Note: the PDK is modified. The flow below ran on IHP SG13G2 with a modified .lib file, in which the cells' delays, pin capacitances and power were randomly rescaled. The results are therefore not those of the original IHP SG13G2. The other PDK files (.lef, .gds, wire RC) are unchanged.

File: src/rtl/sstv_cal.sv
// SSTV calibration-header detector: recognises leader / break / leader on a
// millisecond grid and arms the VIS decoder until the frame ends or VIS never shows.
module sstv_cal #(
    parameter int          simulate       = 0,
    parameter logic [11:0] FREQ_TOL       = 12'd50,
    parameter logic [9:0]  LEADER_MIN_MS  = 10'd250,
    parameter logic [9:0]  BREAK_MIN_MS   = 10'd5,
    parameter logic [9:0]  BREAK_MAX_MS   = 10'd20,
    parameter logic [9:0]  GLITCH_MS      = 10'd3,
    parameter logic [9:0]  ARM_TIMEOUT_MS = 10'd400
) (
    input  logic        clk,
    input  logic        reset_n,
    input  logic [11:0] freq,
    input  logic        vis_valid,
    input  logic        frame_done,
    output logic        cal_ok,
    output logic        cal_fail,
    output logic [2:0]  cal_state
);

    localparam int          TICKS_PER_MS = (simulate != 0) ? 100 : 100000;
    localparam logic [16:0] PRESC_LAST   = 17'(TICKS_PER_MS - 1);

    typedef enum logic [2:0] {
        S_IDLE    = 3'd0,
        S_LEADER1 = 3'd1,
        S_BREAK   = 3'd2,
        S_LEADER2 = 3'd3,
        S_ARMED   = 3'd4,
        S_LOCKED  = 3'd5
    } state_t;

    state_t      r_state;
    logic [16:0] r_presc;
    logic [9:0]  r_dur;
    logic [9:0]  r_glitch;
    logic        r_vis_q;
    logic        r_cal_ok;
    logic        r_cal_fail;

    logic        w_tick;
    logic        w_lead;
    logic        w_brk;
    logic        w_vis_rise;
    logic [9:0]  w_dur_inc;
    logic [9:0]  w_glitch_inc;

    // Signed 13-bit distance from the tone centre, compared inclusively against the tolerance.
    function automatic logic in_band(input logic [11:0] f, input logic [11:0] center,
                                     input logic [11:0] tol);
        logic signed [12:0] d;
        logic [12:0]        mag;
        d   = $signed({1'b0, f}) - $signed({1'b0, center});
        mag = d[12] ? $unsigned(-d) : $unsigned(d);
        return (mag <= {1'b0, tol});
    endfunction

    // Tick strobe, tone classes and saturating counter increments.
    always_comb begin
        w_tick       = (r_presc == PRESC_LAST);
        w_lead       = in_band(freq, 12'd1900, FREQ_TOL);
        w_brk        = in_band(freq, 12'd1200, FREQ_TOL);
        w_vis_rise   = vis_valid & ~r_vis_q;
        w_dur_inc    = (r_dur == 10'd1023) ? r_dur : (r_dur + 10'd1);
        w_glitch_inc = r_glitch + 10'd1;
    end

    // Free-running millisecond prescaler.
    always_ff @(posedge clk or negedge reset_n) begin
        if (!reset_n) begin
            r_presc <= 17'd0;
        end else if (w_tick) begin
            r_presc <= 17'd0;
        end else begin
            r_presc <= r_presc + 17'd1;
        end
    end

    // Header FSM; frame_done outranks the VIS edge, which outranks tick-driven exits.
    always_ff @(posedge clk or negedge reset_n) begin
        if (!reset_n) begin
            r_state    <= S_IDLE;
            r_dur      <= 10'd1;
            r_glitch   <= 10'd0;
            r_vis_q    <= 1'b0;
            r_cal_ok   <= 1'b0;
            r_cal_fail <= 1'b0;
        end else begin
            r_vis_q    <= vis_valid;
            r_cal_fail <= 1'b0;
            if (frame_done && (r_state != S_IDLE)) begin
                r_state  <= S_IDLE;
                r_dur    <= 10'd1;
                r_glitch <= 10'd0;
                r_cal_ok <= 1'b0;
            end else begin
                case (r_state)
                    S_IDLE: begin
                        if (w_tick && w_lead) begin
                            r_state  <= S_LEADER1;
                            r_dur    <= 10'd1;
                            r_glitch <= 10'd0;
                        end
                    end
                    S_LEADER1, S_LEADER2: begin
                        if (w_tick) begin
                            if (w_lead) begin
                                r_dur    <= w_dur_inc;
                                r_glitch <= 10'd0;
                            end else if (w_brk) begin
                                r_dur    <= 10'd1;
                                r_glitch <= 10'd0;
                                if (r_dur >= LEADER_MIN_MS) begin
                                    r_state  <= (r_state == S_LEADER1) ? S_BREAK : S_ARMED;
                                    r_cal_ok <= (r_state == S_LEADER2);
                                end else begin
                                    r_state    <= S_IDLE;
                                    r_cal_fail <= 1'b1;
                                end
                            end else if (w_glitch_inc > GLITCH_MS) begin
                                r_state    <= S_IDLE;
                                r_dur      <= 10'd1;
                                r_glitch   <= 10'd0;
                                r_cal_fail <= 1'b1;
                            end else begin
                                r_glitch <= w_glitch_inc;
                            end
                        end
                    end
                    S_BREAK: begin
                        if (w_tick) begin
                            if (w_brk && (w_dur_inc <= BREAK_MAX_MS)) begin
                                r_dur <= w_dur_inc;
                            end else if (w_lead && (r_dur >= BREAK_MIN_MS)) begin
                                r_state  <= S_LEADER2;
                                r_dur    <= 10'd1;
                                r_glitch <= 10'd0;
                            end else begin
                                r_state    <= S_IDLE;
                                r_dur      <= 10'd1;
                                r_glitch   <= 10'd0;
                                r_cal_fail <= 1'b1;
                            end
                        end
                    end
                    S_ARMED: begin
                        // Only a fresh edge counts: a level left high from the last frame is stale.
                        if (w_vis_rise) begin
                            r_state  <= S_LOCKED;
                            r_dur    <= 10'd1;
                            r_glitch <= 10'd0;
                        end else if (w_tick) begin
                            if (w_dur_inc >= ARM_TIMEOUT_MS) begin
                                r_state    <= S_IDLE;
                                r_dur      <= 10'd1;
                                r_glitch   <= 10'd0;
                                r_cal_ok   <= 1'b0;
                                r_cal_fail <= 1'b1;
                            end else begin
                                r_dur <= w_dur_inc;
                            end
                        end
                    end
                    S_LOCKED: begin
                        r_cal_ok <= 1'b1;
                    end
                    default: begin
                        r_state  <= S_IDLE;
                        r_dur    <= 10'd1;
                        r_glitch <= 10'd0;
                        r_cal_ok <= 1'b0;
                    end
                endcase
            end
        end
    end

    assign cal_ok    = r_cal_ok;
    assign cal_fail  = r_cal_fail;
    assign cal_state = r_state;

endmodule

File: config.mk
export PLATFORM = ihp-sg13g2
export DESIGN_NAME = sstv_cal
export DESIGN_NICKNAME = d
export VERILOG_FILES = /design/src/rtl/sstv_cal.sv
export SDC_FILE = /design/constraint.sdc
export NUM_CORES = 1
export LEC_CHECK = 0
export ABC_AREA = 0
export BUFFER_PORTS_ARGS = -buffer_cell sg13g2_buf_2
export CORE_MARGIN = 20
export CORE_UTILIZATION = 40
export DETAILED_ROUTE_END_ITERATION = 8
export LIB_FILES = /design/modified/sg13g2_stdcell_typ_1p20V_25C.lib
export PLACE_DENSITY = 0.68
export RECOVER_POWER = 50
export SLEW_MARGIN = 40
export SYNTH_ARGS = -nofsm -noshare
export SYNTH_HDL_FRONTEND = slang
export SYNTH_SLANG_ARGS = --single-unit
File: constraint.sdc
create_clock -name clk -period 4.24 [get_ports clk]
set_input_delay 0.424 -clock clk [delete_from_list [all_inputs] [get_ports clk]]
set_output_delay 0.424 -clock clk [all_outputs]
set_load 0.1 [all_outputs]
File: ihp-sg13g2_excerpts/config.mk
# From ihp-sg13g2/config.mk (excerpt)
# The design's config.mk overrides what is set with ?=.
export DONT_USE_CELLS += \
sg13g2_lgcp_1 \
sg13g2_sighold \
sg13g2_slgcp_1 \
sg13g2_dfrbp_2
export CORE_MARGIN ?= 17.5
export PLACE_DENSITY ?= 0.65
export MIN_ROUTING_LAYER    ?= Metal2
export MAX_ROUTING_LAYER    ?= Metal5
File: ihp-sg13g2_excerpts/tech.lef
# From ihp-sg13g2/lef/sg13g2_tech.lef (excerpt)
LAYER Metal1
  TYPE ROUTING ;
  DIRECTION HORIZONTAL ;
  PITCH 0.42 ;
  WIDTH 0.16 ;
END Metal1
LAYER Metal2
  TYPE ROUTING ;
  DIRECTION VERTICAL ;
  PITCH 0.48 ;
  WIDTH 0.20 ;
END Metal2
LAYER Metal3
  TYPE ROUTING ;
  DIRECTION HORIZONTAL ;
  PITCH 0.42 ;
  WIDTH 0.20 ;
END Metal3
LAYER Metal4
  TYPE ROUTING ;
  DIRECTION VERTICAL ;
  PITCH 0.48 ;
  WIDTH 0.20 ;
END Metal4
LAYER Metal5
  TYPE ROUTING ;
  DIRECTION HORIZONTAL ;
  PITCH 0.42 ;
  WIDTH 0.20 ;
END Metal5
# From ihp-sg13g2/lef/sg13g2_stdcell.lef (excerpt)
SITE CoreSite
  CLASS CORE ;
  SIZE 0.48 BY 3.78 ;
END CoreSite
File: ihp-sg13g2_excerpts/setRC.tcl
# From ihp-sg13g2/setRC.tcl (excerpt)
# Resistance in kohm and capacitance in pF, per um of wire. Final timing uses extracted values instead.
set_layer_rc -layer Metal2 -resistance 2.53519E-03 -capacitance 1.69121E-04
set_layer_rc -layer Metal3 -resistance 1.54329E-03 -capacitance 1.82832E-04
set_layer_rc -layer Metal4 -resistance 6.31424E-04 -capacitance 1.66454E-04
set_layer_rc -layer Metal5 -resistance 6.84051E-04 -capacitance 8.57431E-05
set_wire_rc -signal -resistance 2.07259E-03 -capacitance 1.73072E-04
set_wire_rc -clock -resistance 2.48603E-03 -capacitance 1.44812E-04
File: ihp-sg13g2_excerpts/modified/cells.lib
/* modified .lib (not the original values) */
/* Excerpt of the modified library that the flow read. It holds, for a selection of cell families,
   the type with the most total area after synthesis of run 1. It also covers part of the worst
   setup path after synthesis of run 1. Some of that path's arcs have their delay table, with only
   the index points near the path's slews and loads. Where several tables fit an arc's edges, the
   slowest sets its delay; tables that set no delay on this path are left out. The other tables are
   samples, cut to their first index points. Everything else is left out. */
/* /design/modified/sg13g2_stdcell_typ_1p20V_25C.lib (modified) */
library (sg13g2_stdcell_typ_1p20V_25C) {
  delay_model : table_lookup;
  capacitive_load_unit (1,pf);
  leakage_power_unit : "1pW";
  time_unit : "1ns";
  voltage_unit : "1V";
  nom_voltage : 1.2;
  power_lut_template (POWER_7x7ds1) {
    variable_1 : input_transition_time;
    variable_2 : total_output_net_capacitance;
  }
  lu_table_template (TIMING_DELAY_7x7ds1) {
    variable_1 : input_net_transition;
    variable_2 : total_output_net_capacitance;
  }
  power_lut_template (passive_POWER_7x1ds1) {
    variable_1 : input_transition_time;
  }
  cell (sg13g2_a21oi_1) {
    area : 9.072;
    cell_leakage_power : 154.544;
    pin (Y) {
      direction : "output";
      function : "!((A1*A2)+B1)";
      internal_power () {
        related_pin : "B1";
        rise_power (POWER_7x7ds1) {
          index_1 ("0.0186, 0.0966");
          index_2 ("0.001, 0.0234");
          values ( \
            "0.00218273, 0.00261823", \
            "0.00212488, 0.00237601" \
          );
        }
      }
    }
    pin (A1) {
      direction : "input";
      capacitance : 0.00265225;
    }
    pin (A2) {
      direction : "input";
      capacitance : 0.00268355;
    }
    pin (B1) {
      direction : "input";
      capacitance : 0.0025329;
    }
  }
  cell (sg13g2_a21oi_2) {
    area : 14.5152;
    pin (Y) {
      direction : "output";
      function : "!((A1*A2)+B1)";
      timing () {
        related_pin : "A2";
        timing_sense : negative_unate;
        timing_type : combinational;
        cell_rise (TIMING_DELAY_7x7ds1) {
          index_1 ("0.0186, 0.0966");
          index_2 ("0.001, 0.0468, 0.078");
          values ( \
            "0.0815926, 0.297157, 0.441685", \
            "0.125678, 0.35017, 0.494901" \
          );
        }
      }
    }
    pin (A1) {
      direction : "input";
      capacitance : 0.00511548;
    }
    pin (A2) {
      direction : "input";
      capacitance : 0.00535065;
    }
    pin (B1) {
      direction : "input";
      capacitance : 0.0049633;
    }
  }
  cell (sg13g2_and2_1) {
    area : 9.072;
    cell_leakage_power : 211.919;
    pin (X) {
      direction : "output";
      function : "(A*B)";
      timing () {
        related_pin : "B";
        timing_sense : positive_unate;
        timing_type : combinational;
        cell_rise (TIMING_DELAY_7x7ds1) {
          index_1 ("0.0966, 0.174, 0.3294");
          index_2 ("0.001, 0.0234, 0.039");
          values ( \
            "0.190332, 0.320544, 0.402162", \
            "0.229748, 0.3622, 0.443925", \
            "0.286604, 0.423776, 0.505354" \
          );
        }
      }
    }
    pin (A) {
      direction : "input";
      capacitance : 0.00190692;
    }
    pin (B) {
      direction : "input";
      capacitance : 0.00190209;
    }
  }
  cell (sg13g2_buf_1) {
    area : 7.2576;
    cell_leakage_power : 120.246;
    pin (X) {
      direction : "output";
      function : "A";
    }
    pin (A) {
      direction : "input";
      capacitance : 0.00244446;
    }
  }
  cell (sg13g2_buf_2) {
    area : 9.072;
    pin (X) {
      direction : "output";
      function : "A";
      timing () {
        related_pin : "A";
        timing_sense : positive_unate;
        timing_type : combinational;
        cell_rise (TIMING_DELAY_7x7ds1) {
          index_1 ("0.0186, 0.0966, 0.174, 0.3294");
          index_2 ("0.001, 0.0468, 0.078");
          values ( \
            "0.0538256, 0.121154, 0.163168", \
            "0.0897681, 0.158134, 0.200102", \
            "0.113024, 0.182812, 0.224844", \
            "0.14668, 0.220528, 0.261876" \
          );
        }
      }
    }
    pin (A) {
      direction : "input";
      capacitance : 0.0028288;
    }
  }
  cell (sg13g2_dfrbpq_1) {
    area : 48.9888;
    cell_leakage_power : 576.883;
    pin (Q) {
      direction : "output";
      function : "IQ";
      timing () {
        related_pin : "CLK";
        timing_sense : non_unate;
        timing_type : rising_edge;
        cell_rise (TIMING_DELAY_7x7ds1) {
          index_1 ("0.0186, 0.0966");
          index_2 ("0.108, 0.18");
          values ( \
            "0.798497, 1.14706", \
            "0.864967, 1.21375" \
          );
        }
      }
    }
    pin (CLK) {
      direction : "input";
      capacitance : 0.00240962;
      internal_power () {
        rise_power (passive_POWER_7x1ds1) {
          index_1 ("0.0186, 0.0966");
          values ( \
            "0.00784323, 0.00756895" \
          );
        }
      }
    }
    pin (D) {
      direction : "input";
      capacitance : 0.00123507;
    }
    pin (RESET_B) {
      direction : "input";
      capacitance : 0.00442539;
    }
    ff (IQ,IQN) {
      clear : "RESET_B'";
      clocked_on : "CLK";
      next_state : "D";
    }
  }
  cell (sg13g2_inv_1) {
    area : 5.4432;
    cell_leakage_power : 89.4645;
    pin (Y) {
      direction : "output";
      function : "!(A)";
      timing () {
        related_pin : "A";
        timing_sense : negative_unate;
        timing_type : combinational;
        cell_rise (TIMING_DELAY_7x7ds1) {
          index_1 ("0.0186, 0.0966, 0.174");
          index_2 ("0.001, 0.0234, 0.039");
          values ( \
            "0.0335205, 0.138382, 0.208863", \
            "0.0649284, 0.207628, 0.280917", \
            "0.0806187, 0.262479, 0.344316" \
          );
        }
      }
    }
    pin (A) {
      direction : "input";
      capacitance : 0.0030395;
    }
  }
  cell (sg13g2_mux2_1) {
    area : 18.144;
    cell_leakage_power : 463.117;
    pin (X) {
      direction : "output";
      function : "(!S*A0)+(S*A1)";
      timing () {
        related_pin : "S";
        timing_sense : negative_unate;
        timing_type : combinational;
        when : "(A0 * !A1)";
        cell_fall (TIMING_DELAY_7x7ds1) {
          index_1 ("0.0186, 0.0966");
          index_2 ("0.001, 0.0234");
          values ( \
            "0.216227, 0.319307", \
            "0.268308, 0.371275" \
          );
        }
      }
    }
    pin (A0) {
      direction : "input";
      capacitance : 0.00264152;
    }
    pin (A1) {
      direction : "input";
      capacitance : 0.00274038;
    }
    pin (S) {
      direction : "input";
      capacitance : 0.00479779;
    }
  }
  cell (sg13g2_nand2_1) {
    area : 7.2576;
    cell_leakage_power : 168.991;
    pin (Y) {
      direction : "output";
      function : "!(A*B)";
    }
    pin (A) {
      direction : "input";
      capacitance : 0.00305909;
    }
    pin (B) {
      direction : "input";
      capacitance : 0.00315681;
    }
  }
  cell (sg13g2_nand2_2) {
    area : 10.8864;
    pin (Y) {
      direction : "output";
      function : "!(A*B)";
      timing () {
        related_pin : "A";
        timing_sense : negative_unate;
        timing_type : combinational;
        cell_fall (TIMING_DELAY_7x7ds1) {
          index_1 ("0.0186, 0.0966, 0.174");
          index_2 ("0.001, 0.0468");
          values ( \
            "0.0502438, 0.232561", \
            "0.0880822, 0.307492", \
            "0.109432, 0.372576" \
          );
        }
      }
    }
    pin (A) {
      direction : "input";
      capacitance : 0.00592712;
    }
    pin (B) {
      direction : "input";
      capacitance : 0.00605592;
    }
  }
  cell (sg13g2_nor2_1) {
    area : 7.2576;
    cell_leakage_power : 133.507;
    pin (Y) {
      direction : "output";
      function : "!(A+B)";
      timing () {
        related_pin : "A";
        timing_sense : negative_unate;
        timing_type : combinational;
        cell_rise (TIMING_DELAY_7x7ds1) {
          index_1 ("0.0186, 0.0966");
          index_2 ("0.001, 0.0234");
          values ( \
            "0.050757, 0.20923", \
            "0.0793888, 0.246888" \
          );
        }
      }
    }
    pin (A) {
      direction : "input";
      capacitance : 0.00264539;
    }
    pin (B) {
      direction : "input";
      capacitance : 0.00253958;
    }
  }
  cell (sg13g2_o21ai_1) {
    area : 9.072;
    cell_leakage_power : 277.342;
    pin (Y) {
      direction : "output";
      function : "!((A1+A2)*B1)";
      timing () {
        related_pin : "A2";
        timing_sense : negative_unate;
        timing_type : combinational;
        cell_rise (TIMING_DELAY_7x7ds1) {
          index_1 ("0.0966, 0.174");
          index_2 ("0.001, 0.0234, 0.039");
          values ( \
            "0.163489, 0.468705, 0.669072", \
            "0.201888, 0.533439, 0.73462" \
          );
        }
      }
      internal_power () {
        related_pin : "B1";
        rise_power (POWER_7x7ds1) {
          index_1 ("0.0186, 0.0966");
          index_2 ("0.001, 0.0234, 0.039");
          values ( \
            "0.00217494, 0.00283448, 0.00282469", \
            "0.00197797, 0.00253137, 0.00258141" \
          );
        }
      }
    }
    pin (A1) {
      direction : "input";
      capacitance : 0.0034727;
    }
    pin (A2) {
      direction : "input";
      capacitance : 0.00344082;
    }
    pin (B1) {
      direction : "input";
      capacitance : 0.00330592;
    }
  }
  cell (sg13g2_or2_1) {
    area : 9.072;
    cell_leakage_power : 139.023;
    pin (X) {
      direction : "output";
      function : "(A+B)";
      timing () {
        related_pin : "A";
        timing_sense : positive_unate;
        timing_type : combinational;
        cell_rise (TIMING_DELAY_7x7ds1) {
          index_1 ("0.6408, 1.263");
          index_2 ("0.001, 0.0234, 0.039");
          values ( \
            "0.323941, 0.449264, 0.51901", \
            "0.426133, 0.570784, 0.641661" \
          );
        }
      }
    }
    pin (A) {
      direction : "input";
      capacitance : 0.00199969;
    }
    pin (B) {
      direction : "input";
      capacitance : 0.00186067;
    }
  }
  cell (sg13g2_xnor2_1) {
    area : 14.5152;
    cell_leakage_power : 352.528;
    pin (Y) {
      direction : "output";
      function : "!(A^B)";
      timing () {
        related_pin : "A";
        timing_sense : non_unate;
        timing_type : combinational;
        cell_rise (TIMING_DELAY_7x7ds1) {
          index_1 ("0.0186, 0.0966");
          index_2 ("0.001, 0.0234");
          values ( \
            "0.070171, 0.240475", \
            "0.1057, 0.281972" \
          );
        }
      }
    }
    pin (A) {
      direction : "input";
      capacitance : 0.00393525;
    }
    pin (B) {
      direction : "input";
      capacitance : 0.00356182;
    }
  }
}
Results with the modified .lib:
Word level (Yosys, flattened, before mapping) --
Cells that the tools add are included.
Word-level totals: flip-flop bits (word level) 43, bits of input ports 16, output and inout bits 5
Cells by class: add/sub/neg operators 7, $lt $le $gt $ge 7, eq/ne operators 23, mux-type cells 65, bitwise logic cells 2, reductions and logical operators 12
Operator list (number):
- 10-bit two-way mux | 23
- 10-bit one-hot mux with 5 select lines | 2
- 3-bit two-way mux | 13
- 3-bit != test, second input constant | 10
- 13-bit by 6-bit <= comparator with 1-bit output, second input constant | 2
- 13-bit two-way mux | 2
- 13-bit negation | 2
- 12-bit by 11-bit subtractor with 13-bit output, second input constant | 2
- 10-bit by 1-bit adder with 10-bit output, second input constant | 2
- 1-bit two-way mux | 20
- 17-bit by 1-bit adder with 17-bit output, second input constant | 1
- 17-bit == test, second input constant | 1
- 17-bit two-way mux | 1
- 3-bit one-hot mux with 5 select lines | 1
- 4-bit != test, second input constant | 3
- 10-bit == test, second input constant | 1
- 10-bit by 3-bit greater-or-equal comparator with 1-bit output, second input constant | 1
- 10-bit by 8-bit greater-or-equal comparator with 1-bit output, second input constant | 1
- 10-bit by 9-bit greater-or-equal comparator with 1-bit output, second input constant | 1
- 10-bit by 2-bit greater-than comparator with 1-bit output, second input constant | 1
- 10-bit by 5-bit <= comparator with 1-bit output, second input constant | 1
- 9-bit AND reduction | 1
- 8-bit AND reduction | 1
- 7-bit AND reduction | 1
- other kinds (16) | 22

Logic depth before layout (Yosys ltp) --
Gate-level depths: netlist of run 1.
depth after elaboration 10, depth in mapped cells 9, mapped depth without buffers 8

Least setup slack after synthesis of run 1 --
OpenSTA, ideal clock, no wires.
path type register to register, start register r_state[0] (netlist: cal_state[0]), end register r_dur[0], data arrival time 2.716 ns, required time 4.013 ns, setup slack 1.297 ns, cell stages (with the launch flop) 10, path buffers 2, clock period less this slack 2.943 ns, cells stage by stage dfrbpq_1 > or2_1 > nand4_1 > o21ai_1 > and2_1 > buf_2 > nand2_2 > a21oi_2 > buf_2 > mux2_1
On the way: cells in the longest elaborated chain, start to end 4
Ends and longest elaborated chain:
- from (decl) | line 34 | state_t r_state;
- from (signal assigned) | line 115 | r_state <= (r_state == S_LEADER1) ? S_BREAK : S_ARMED;
- 3-bit by 1-bit == test with 1-bit output (tied with other cells) | line 98 | case (r_state)
- 2-bit OR reduction or 1-bit logical AND (tied branches) | line 98, 92
- 5-bit != test (no line) (tied with other cells)
- 6-bit AND reduction (no line) or 10-bit two-way mux (tied branches)
- to (signal assigned) | line 109 | r_dur <= w_dur_inc;
- to (signal assigned) | line 134 | r_dur <= w_dur_inc;
- to (signal assigned) | line 161 | r_dur <= w_dur_inc;
- to (decl) | line 36 | logic [9:0] r_dur;
Parallel ways exist; a longest one is shown, timed or not. A chain may end at the register's enable or synchronous reset.

Worst setup path after layout of run 1 --
start register r_presc[0], end register r_dur[6]
On the way: cells in the longest elaborated chain, start to end 4
Ends and longest elaborated chain:
- from (decl) | line 35 | logic [16:0] r_presc;
- from (signal assigned) | line 76 | r_presc <= r_presc + 17'd1;
- 17-bit == test * | line 61 | w_tick = (r_presc == PRESC_LAST);
- 1-bit logical AND | line 100 | if (w_tick && w_lead) begin
- 3-bit != test (no line)
- 6-bit AND reduction (no line) *
Mark *: on every way between the ends. The rest lies on a longest branch, timed or not.

The excerpt's cells in the synthesized netlist of run 1 --
Instances and area:
- dfrbpq_1 | number 35, area 1714.6 um^2
- o21ai_1 | number 31, area 281.2 um^2
- a21oi_1 | number 22, area 199.6 um^2
- nor2_1 | number 26, area 188.7 um^2
- nand2_1 | number 24, area 174.2 um^2
- xnor2_1 | number 11, area 159.7 um^2
- inv_1 | number 20, area 108.9 um^2
- and2_1 | number 8, area 72.6 um^2
- mux2_1 | number 4, area 72.6 um^2
- a21oi_2 | number 4, area 58.1 um^2
- or2_1 | number 6, area 54.4 um^2
- nand2_2 | number 4, area 43.5 um^2
- buf_1 | number 5, area 36.3 um^2
- buf_2 | number 4, area 36.3 um^2
- other types (22) | number 101, area 1151.9 um^2
- total | number 305, area 4352.5 um^2

Worst setup path after synthesis of run 1, arc by arc --
OpenSTA, ideal clock, no wires.
Start of the path: path type register to register, clock arrival at the launching flip-flop 0.0000 ns
Arcs:
- dfrbpq_1 | timing arc CLK -> Q, edges rise -> rise, input slew 0.0000 ns, fanout 5, load 0.1100 pF, arc delay 0.7922 ns
- or2_1 | timing arc A -> X, edges rise -> rise, input slew 0.7878 ns, fanout 3, load 0.0097 pF, arc delay 0.3983 ns
- nand4_1 | timing arc D -> Y, edges rise -> fall, input slew 0.1119 ns, fanout 1, load 0.0032 pF, arc delay 0.2364 ns
- o21ai_1 | timing arc A2 -> Y, edges fall -> rise, input slew 0.1593 ns, fanout 1, load 0.0019 pF, arc delay 0.2083 ns
- and2_1 | timing arc B -> X, edges rise -> rise, input slew 0.1466 ns, fanout 1, load 0.0029 pF, arc delay 0.2268 ns
- buf_2 | timing arc A -> X, edges rise -> rise, input slew 0.0570 ns, fanout 6, load 0.0200 pF, arc delay 0.0997 ns
- nand2_2 | timing arc A -> Y, edges rise -> fall, input slew 0.0510 ns, fanout 1, load 0.0053 pF, arc delay 0.0844 ns
- a21oi_2 | timing arc A2 -> Y, edges fall -> rise, input slew 0.0678 ns, fanout 10, load 0.0294 pF, arc delay 0.2467 ns
- buf_2 | timing arc A -> X, edges rise -> rise, input slew 0.2365 ns, fanout 10, load 0.0288 pF, arc delay 0.1699 ns
- mux2_1 | timing arc S -> X, edges rise -> fall, input slew 0.0717 ns, fanout 1, load 0.0012 pF, arc delay 0.2528 ns
End of the path: data arrival time 2.7156 ns, required time 4.0127 ns, setup slack 1.2970 ns

Results with the modified .lib:
==> results of run 1 <==
[layout make-up]
class	count	area, um^2
repair buffers	33	272
inverters	20	109
fillers	640	5480
multi-input cells	240	2440
flip-flops and latches	35	1710
clock buffers	14	167
[critical path, stage by stage, from the launching register on]
cell      delay [ns]
dfrbpq_1        0.39
and4_2          0.46
nand3_1         0.24
o21ai_1         0.26
and2_1          0.39
nand2_2         0.15
a21oi_2         0.28
buf_1           0.18
buf_1           0.16
nand3_1         0.19
a22oi_1         0.19
[worst min-delay path by stage]
stage | from | endpoint | cells past startpoint | slack [ns]
finish | vis_valid | r_vis_q$_DFF_PN0_ | 1 | 0.34
floorplan | r_presc[3]$_DFF_PN0_ | r_presc[3]$_DFF_PN0_ | 1 | 0.43
global placement | r_presc[3]$_DFF_PN0_ | r_presc[3]$_DFF_PN0_ | 1 | 0.46
CTS | vis_valid | r_vis_q$_DFF_PN0_ | 1 | 0.33
global route | vis_valid | r_vis_q$_DFF_PN0_ | 1 | 0.33
detailed placement | r_presc[3]$_DFF_PN0_ | r_presc[3]$_DFF_PN0_ | 1 | 0.47
[stage by stage]
| stage | power [mW] | cells | worst slack, ns | hold slack (ns) |
|---|---|---|---|---|
| after floorplan | 0.473 | 305 | 1.30 | 0.427 |
| after global placement | 0.512 | 328 | 1.23 | 0.461 |
| after detailed placement | 0.516 | 328 | 1.12 | 0.468 |
| after CTS | 0.666 | 342 | 1.10 | 0.327 |
| after global routing | 0.698 | 342 | 0.790 | 0.332 |
| final | 0.661 | 342 | 1.09 | 0.340 |
[power breakdown]
| part | internal (mW) | switching (mW) |
|---|---|---|
| registers | 0.342 | 0.0236 |
| clock network | 0.0735 | 0.0754 |
| logic | 0.0546 | 0.0922 |
[layout by cell type, fill, tap and decap left out, drive strengths merged]
cell / n
or4: 1
and2: 9
nand2: 28
inv: 20
nand3b: 5
a21o: 9
xnor2: 11
a221oi: 4
a22oi: 6
or3: 2
buf: 47
and4: 6
mux2: 4
nor4: 8
dfrbpq: 35
o21ai: 31
a21oi: 26
nor2b: 8
nand4: 15
and3: 1
xor2: 5
nand2b: 4
nor3: 10
nor2: 27
nand3: 14
or2: 6
[cell families (layout without fill, tap and decap cells)]
family,count (synthesis),after routing
AOI/OAI and AO/OA,76,76
buffers and inverters,30,67
and+or+nand+nor,144,144
DFF,35,35
muxes,4,4
xor gates and xnor gates,16,16
[sequential cells by signal, indices dropped and copies added (netlist names)]
signal and cells:
r_dur 10, cal_state 3, r_presc 17, cal_fail 1, r_glitch 2, r_vis_q 1, cal_ok 1
[metal layers]
layer | GRT usage (%) | vias to the layer above | part of all wire (%)
Metal5 | 0 | - | 0
Metal4 | 0 | 0 | 2.5
Metal1 | - | 1185 | -
Metal2 | 13.5 | 1014 | 55
Metal3 | 8.08 | 48 | 43
==> flow_summary.toml, run 1 <==
[global_route]
antenna_found_initial = 0
grt_max_degree = 9
grt_pass1_vias = 2269
grt_usage_pct = 5.23
grt_pass1_wl_um = 13100
grt_remaining_overflow = 0

[placed_design]
globalplace.congestion = 0.483
placed_area_mm2 = 0.00454
dp_hpwl_um = 6200
port_buffers = 20

[detailed_routing]
viasPerCell = 6.57
ant_nets = 0
routed_wl_um = 7840
drt-metal2-wl_um = 4290
metal3WireLength_um = 3350
vias = 2247
avgRoutedWirePerCell_um = 22.9
first_iter_violations = 139
dr.pass1.iters = 4
drc = 0
metal4_wirelength_um = 196

[clocking]
path_clk_slew_ns = 0.04
holdBufCountCts = 0
post_cts_resized = 0
cts_made_buffers = 9
cts_setup_buffers = 0
clk_latency_ns = 0.21
htreeDepth = 3
cts_sinks = 35
cts_buffer_depth = 2
root_buffer = "buf_4"
cts_tree = "done"

[final_layout]
fin_util_pct = 46.2
layout-drive-gt1-share_pct = 12.3
nets = 355
antennaDiodeCount = 0
fin_area_mm2 = 0.00470
area_growth_pct = 8.09

[floorplan]
nWellTaps = 0
die_area_mm2 = 0.0208
floorplan.initialDensity_pct = 42.7
core.rowCount = 26
ios = 21
die_x_um = 144
core_mm2 = 0.0102
die_y_um = 144

[logic_synthesis]
synth_comb_area_leader = "simple AND/OR/NAND/NOR gates"
ys_seq_area_share_pct = 39.4
ys.warnings.count = 1
syn_nets = 321
yosysTopAreaCell = "dfrbpq_1"
synth_compound_gate_area_share_pct = 17.8
synthTopCellsByCount = "dfrbpq_1 (35), o21ai_1 (31), nor2_1 (26), nand2_1 (24), a21oi_1 (22)"
synth_seq_cells = 35
syn_area_per_cell_um2 = 14.3
synth_most_common_cell = "dfrbpq_1"
syn-cell-area_mm2 = 0.00435
synth_xor_xnor_area_share_pct = 5.34
ys.flop_type = "dfrbpq_1"
ys_types = 36
synthTopCellsByArea = "dfrbpq_1 (39%), o21ai_1 (6.5%), a21oi_1 (4.6%)"
synth_top_area_share_pct = 39.4
yosys.area_share.simple_pct = 31.3
syn-instance-count = 305
yosys-mux-area-fraction_pct = 1.67

[worst_setup_path]
worstPathRequired_ns = 4.20
regToRegSetupSlack_ns = 1.09
crit_type = "reg -> reg"
regToRegStartpoint = "r_presc[0]$_DFF_PN0_"
r2r-end = "r_dur[6]$_DFFE_PN0P_"
critPathLaunch = "r_presc[0]$_DFF_PN0_"
critPathLaunchType = "register"
critPathCapture = "r_dur[6]$_DFFE_PN0P_"
end_kind = "register"
cp_data_arrival_time_ns = 3.11
rr_worst_depth = 10
path_max_fanout = 8

[timing]
rsz0062_at_grt = "no"
worst_slew_pin_slew_ns = 0.503
drv_fanout = 0
setup_viol = 0
fin_worst_skew_ns = 0.00573
min_period_ns = 3.15
max_slew_margin_pct = 80.0
report.final.hold_viol_count = 0
setup_tns_ns = 0
drv_slew = 0
max_freq_mhz = 318
min_period_over_period_pct = 74.2

[power_and_ir_drop]
leakagePower_nw = 413
ir_worst_vdd_mv = 1.18
power-per-cell-area_mw_per_mm2 = 141

[status]
status = "finished, final reports clean"

[worst_hold_path]
min_path_type = "in -> reg"

[flow_run]
drv_cap = 0
Note: power is estimated with default switching activity, not from simulation.
==> run 2: changes to the inputs <==
ABC_AREA = 1   (was 0)
PLACE_DENSITY = 0.7   (was 0.68)
clock period = 2.85 ns   (was 4.24 ns; I/O delays follow)
Results with the modified .lib:
==> run 2 against run 1 <==
Against the previous run: critical path depth increased by 1; register-to-register slack got worse by 0.79 ns; power up 97%; die area up 2.0%; wire length shrank 5.0%; clock skew down 0.0014 ns; non-clock buffer count fell by 2; critical path type unchanged; largest cell class unchanged.
==> flow_summary.toml, run 2 <==
[detailed_routing]
dr.pass1.iters = 4
avgRoutedWirePerCell_um = 18.0
drc = 0
first_iter_violations = 97
ant_nets = 0
vias = 2343
routed_wl_um = 7450
viasPerCell = 5.66

[timing]
setup_tns_ns = 0
max_freq_mhz = 393
setup_viol = 0
max_slew_margin_pct = 86.1
report.final.hold_viol_count = 0
drv_slew = 0
min_period_over_period_pct = 89.3
min_period_ns = 2.54
worst_slew_pin_slew_ns = 0.348
fin_worst_skew_ns = 0.00431
drv_fanout = 0

[global_route]
grt_pass1_wl_um = 12200
antenna_found_initial = 0
grt_usage_pct = 4.93
grt_remaining_overflow = 0
grt_max_degree = 9
grt_pass1_vias = 2225

[worst_setup_path]
critPathLaunch = "r_presc[0]$_DFF_PN0_"
crit_type = "reg -> reg"
cp_data_arrival_time_ns = 2.51
path_cells = "nand3_1 -> buf_1 -> nor3_2 -> nand2_2 -> nor4_2 -> nand2_2 -> nor4_2 -> nand2_2 -> nor3_2 -> nor2_1 -> nor3_1"
r2r-end = "r_presc[16]$_DFF_PN0_"
path_max_fanout = 4
path_common_cell = "nand2_2"
slowest_stage = "dfrbpq_1"
end_kind = "register"
regToRegStartpoint = "r_presc[0]$_DFF_PN0_"
worstPathRequired_ns = 2.82
critical_path.max_stage_delay_ns = 0.37
regToRegSetupSlack_ns = 0.31
rr_worst_depth = 11
critPathLaunchType = "register"
critPathCapture = "r_presc[16]$_DFF_PN0_"

[logic_synthesis]
ys_seq_area_share_pct = 38.3
synthTopCellsByArea = "dfrbpq_1 (38%), nor2_1 (18%), inv_1 (8.4%)"
ys_types = 24
syn-instance-count = 370
syn-cell-area_mm2 = 0.00447
synthTopCellsByCount = "nor2_1 (108), inv_1 (69), nor3_1 (39), dfrbpq_1 (35), nor2b_1 (21)"
ys.warnings.count = 1
synth_most_common_cell = "nor2_1"
synth_top_area_share_pct = 38.3
syn_nets = 386
synth_seq_cells = 35
yosysTopAreaCell = "dfrbpq_1"
syn_area_per_cell_um2 = 12.1
ys.flop_type = "dfrbpq_1"

[power_and_ir_drop]
ir_worst_vdd_mv = 2.03
leakagePower_nw = 438
power-per-cell-area_mw_per_mm2 = 266
power.total_mw = 1.31

[placed_design]
port_buffers = 20
dp_hpwl_um = 5970
globalplace.congestion = 0.517

[final_layout]
nets = 427
antennaDiodeCount = 0
area_growth_pct = 9.90
final_cell_mix = "nor2_1 (107), inv_1 (69), nor3_1 (37)"
largest_register_ffs = 17
final_common_cell = "nor2_1"
largest-register = "r_presc"
layout-drive-gt1-share_pct = 12.8

[floorplan]
core_mm2 = 0.0107
nWellTaps = 0
die_area_mm2 = 0.0212
floorplan.initialDensity_pct = 41.7
die_x_um = 146
ios = 21
die_y_um = 146
core.rowCount = 27

[clocking]
cts_tree = "done"
cts_sinks = 35
cts_made_buffers = 9
path_clk_slew_ns = 0.04
holdBufCountCts = 0
cts_buffer_depth = 2
htreeDepth = 3
root_buffer = "buf_4"
clk_latency_ns = 0.21

[flow_run]
drv_cap = 0

[status]
status = "finished, final reports clean"

[worst_hold_path]
min_path_type = "in -> reg"
## run 2: cell count changes after synthesis, moves of 9 or more
cell     delta
nor2_1     +82
inv_1      +49
nor3_1     +30
o21ai_1    -29
nor2b_1    +14
nand4_1    -10
a21o_1      -9
nand2_1     -9
## run 2: final cells by class
cell class	count	area, um^2
Clock buffer	14	167
Fill cell	664	5810
Inverter	74	415
Multi-Input combinational cell	260	2340
Sequential cell	35	1710
Timing Repair Buffer	31	274
## run 2: report_power, final
group	internal [mW]	total, mW	switching [mW]
logic	0.192	0.528	0.337
registers	0.521	0.556	0.0349
clock network	0.109	0.221	0.112
## run 2: logic make-up after synthesis
family                    after synthesis  share of synthesized area, %
DFF                                    35                          38.3
buffers and inverters                  75                          9.82
xor gates and xnor gates               13                          4.22
AOI/OAI and AO/OA                      24                          5.11
and+or+nand+nor                       223                          42.5
## run 2: critical path, delay by kind of cell, from the launching register on
kind / cells / cell delay, ns
and+or+nand+nor: 10 / 1.79
buffers and inverters: 1 / 0.14
DFF: 1 / 0.37
## run 2: metrics by stage
step           hold WS (ns)  worst slack (ns)  area (um^2)  utilization (%)  instances
3_3_place_gp          0.421             0.284         4720             44.0        399
4_1_cts               0.191             0.144         4890             45.5        413
2_1_floorplan         0.341            0.0820         4470                -        370
5_1_grt               0.195           -0.0108         4920             45.8        414
3_5_place_dp          0.425             0.176         4720             44.0        399
6_report              0.216             0.306         4920             45.8        414
## run 2: worst min path at each step
| stage | slack, ns | startpoint | to | cells after the start |
|---|---|---|---|---|
| 2_1_floorplan | 0.34 | vis_valid | r_vis_q$_DFF_PN0_ | 0 |
| 3_3_place_gp | 0.42 | vis_valid | r_vis_q$_DFF_PN0_ | 1 |
| 3_5_place_dp | 0.42 | vis_valid | r_vis_q$_DFF_PN0_ | 1 |
| 4_1_cts | 0.19 | vis_valid | r_vis_q$_DFF_PN0_ | 1 |
| 5_1_grt | 0.20 | vis_valid | r_vis_q$_DFF_PN0_ | 1 |
| 6_report | 0.22 | vis_valid | r_vis_q$_DFF_PN0_ | 1 |
## run 2: timing repair
action / CTS / global route
gates resized for setup: 0 / 5
endpoints found under the setup margin: 0 / 15
setup buffers: 0 / 1
## run 2: metal layers
metal   vias up  global-route usage [%]  wire length (um)
Metal1     1270                       -                 -
Metal2     1019                    12.4              4010
Metal3       54                    7.88              3200
Metal4        0                  0.0216               236
Metal5        -                       0                 0
==> run 3: changes to the inputs <==
GPL_TIMING_DRIVEN = 0   (was unset)
PLACE_DENSITY = unset   (was 0.7)
Results with the modified .lib:
==> run 3 against run 2 <==
Against the previous run: final area is 1.7% higher; flip-flop and latch count stayed put; first-iteration DRC count is 12% lower; combinational power is 4.5% higher; sequential power hardly changed; largest cell class unchanged; wire length is 3.7% higher; worst setup slack worse by 0.049 ns; sequential share of layout area is 0.53 points lower; non-clock buffer count is 10 higher; register-to-register slack worse by 0.05 ns; power is 1.8% higher.
==> flow_summary.toml, run 3 (synthesized netlist as in run 2, its figures left out) <==
[worst_setup_path]
crit_type = "reg -> reg"
end_kind = "register"
regToRegSetupSlack_ns = 0.26
regToRegStartpoint = "r_presc[0]$_DFF_PN0_"
r2r-end = "r_dur[4]$_DFFE_PN0P_"
critPathLaunchType = "register"
worstPathRequired_ns = 2.85
cp_data_arrival_time_ns = 2.59
path_max_fanout = 8
rr_worst_depth = 16

[detailed_routing]
vias = 2325
viasPerCell = 5.48
avgRoutedWirePerCell_um = 18.2
metal4_wirelength_um = 118
metal3WireLength_um = 3290
first_iter_violations = 85
drc = 0
ant_nets = 0
drt-metal2-wl_um = 4310
routed_wl_um = 7720
dr.pass1.iters = 4

[floorplan]
die_area_mm2 = 0.0212
floorplan.initialDensity_pct = 41.7
die_x_um = 146
core.rowCount = 27
core_mm2 = 0.0107
nWellTaps = 0
die_y_um = 146
ios = 21

[clocking]
root_buffer = "buf_4"
cts_made_buffers = 9
cts_tree = "done"
clk_latency_ns = 0.22
path_clk_slew_ns = 0.04
cts_buffer_depth = 2
cts_sinks = 35
holdBufCountCts = 0
htreeDepth = 3

[final_layout]
antennaDiodeCount = 0
final_cell_mix = "nor2_1 (106), inv_1 (68), nor3_1 (37)"
layout-drive-gt1-share_pct = 13.4
largest-register = "r_presc"
final_common_cell = "nor2_1"
nets = 437
largest_register_ffs = 17
area_growth_pct = 11.7
fin_area_mm2 = 0.00500

[timing]
drv_fanout = 0
drv_slew = 0
setup_tns_ns = 0
whs_ns = 0.182
max_freq_mhz = 386
min_period_over_period_pct = 91.0
setup_viol = 0
worst_slew_pin_slew_ns = 0.381
min_period_ns = 2.59
fin_worst_skew_ns = 0.00404
max_slew_margin_pct = 84.8
report.final.hold_viol_count = 0

[power_and_ir_drop]
power.total_mw = 1.33
power-per-cell-area_mw_per_mm2 = 266
ir_worst_vdd_mv = 3.48
leakagePower_nw = 424

[global_route]
grt_pass1_wl_um = 13000
grt_pass1_vias = 2361
grt_max_degree = 9
antenna_found_initial = 0
grt_remaining_overflow = 0
grt_usage_pct = 5.27

[placed_design]
dp_hpwl_um = 6150
port_buffers = 20
placed_area_mm2 = 0.00473
globalplace.congestion = 0.498

[worst_hold_path]
holdPathEnd = "r_vis_q$_DFF_PN0_"
whs_path_depth = 1
hold_start = "vis_valid"
min_path_type = "in -> reg"

[flow_run]
drv_cap = 0

[status]
status = "finished, final reports clean"
## run 3: cell types whose count changed in the layout (fill, tap and decap cells not counted), sizes merged
cell / before / now
buf: 45 / 55
## run 3: worst max path at each step
| stage | to | slack (ns) | start |
|---|---|---|---|
| 6_report | r_dur[4]$_DFFE_PN0P_ | 0.26 | r_presc[0]$_DFF_PN0_ |
| 3_5_place_dp | r_dur[4]$_DFFE_PN0P_ | -0.12 | r_presc[0]$_DFF_PN0_ |
| 3_3_place_gp | r_dur[1]$_DFFE_PN0P_ | 0.01 | r_presc[0]$_DFF_PN0_ |
| 2_1_floorplan | r_dur[2]$_DFFE_PN0P_ | 0.08 | cal_state[0]$_DFFE_PN0P_ |
| 4_1_cts | r_glitch[1]$_DFFE_PN0P_ | 0.03 | r_dur[1]$_DFFE_PN0P_ |
| 5_1_grt | cal_state[0]$_DFFE_PN0P_ | -0.004 | r_dur[1]$_DFFE_PN0P_ |
## run 3: worst max-delay path, stage by stage (launching register included)
cell and delay (ns):
dfrbpq_1 0.37, nand3_1 0.23, buf_1 0.11, nor2_2 0.09
inv_2 0.07, nor4_2 0.22, buf_1 0.20, nor2_2 0.08
a21oi_2 0.10, nor2b_2 0.18, inv_2 0.07, nor3_2 0.08
buf_2 0.12, buf_8 0.08, buf_1 0.15, nor2_1 0.07
nand2b_1 0.15
## run 3: repair_timing
action | in CTS | in global routing
setup buffers | 1 | 9
setup endpoints to repair | 8 | 16
gates resized for setup | 0 | 8
pin swaps | 1 | 6
gates cloned | 0 | 0
## run 3: area by class of cell
type / instances / area, um^2
Clock buffer: 14 / 167
Fill cell: 704 / 5730
Inverter: 74 / 417
Timing Repair Buffer: 40 / 325
Sequential cell: 35 / 1720
Multi-Input combinational cell: 260 / 2350
Buffer: 1 / 23.6
## run 3: metal layers
layer / share of wire, % / global-route usage [%] / up-vias
Metal1: - / - / 1298
Metal2: 56 / 13.4 / 1002
Metal3: 43 / 8.31 / 25
Metal4: 1.5 / 0 / 0
Metal5: 0 / 0 / -
## run 3: power by group
part | switching [mW] | internal, mW
clock network | 0.113 | 0.109
registers | 0.0339 | 0.521
logic | 0.353 | 0.199
total | 0.500 | 0.830
## run 3: per-stage QoR
step                cells  setup slack (ns)  util, %
global placement      390            0.0134     43.4
detailed placement    400            -0.119     44.1
global route          424          -0.00414     46.6
finish                424             0.256     46.6
CTS                   415            0.0339     45.7
floorplan             370            0.0820        -
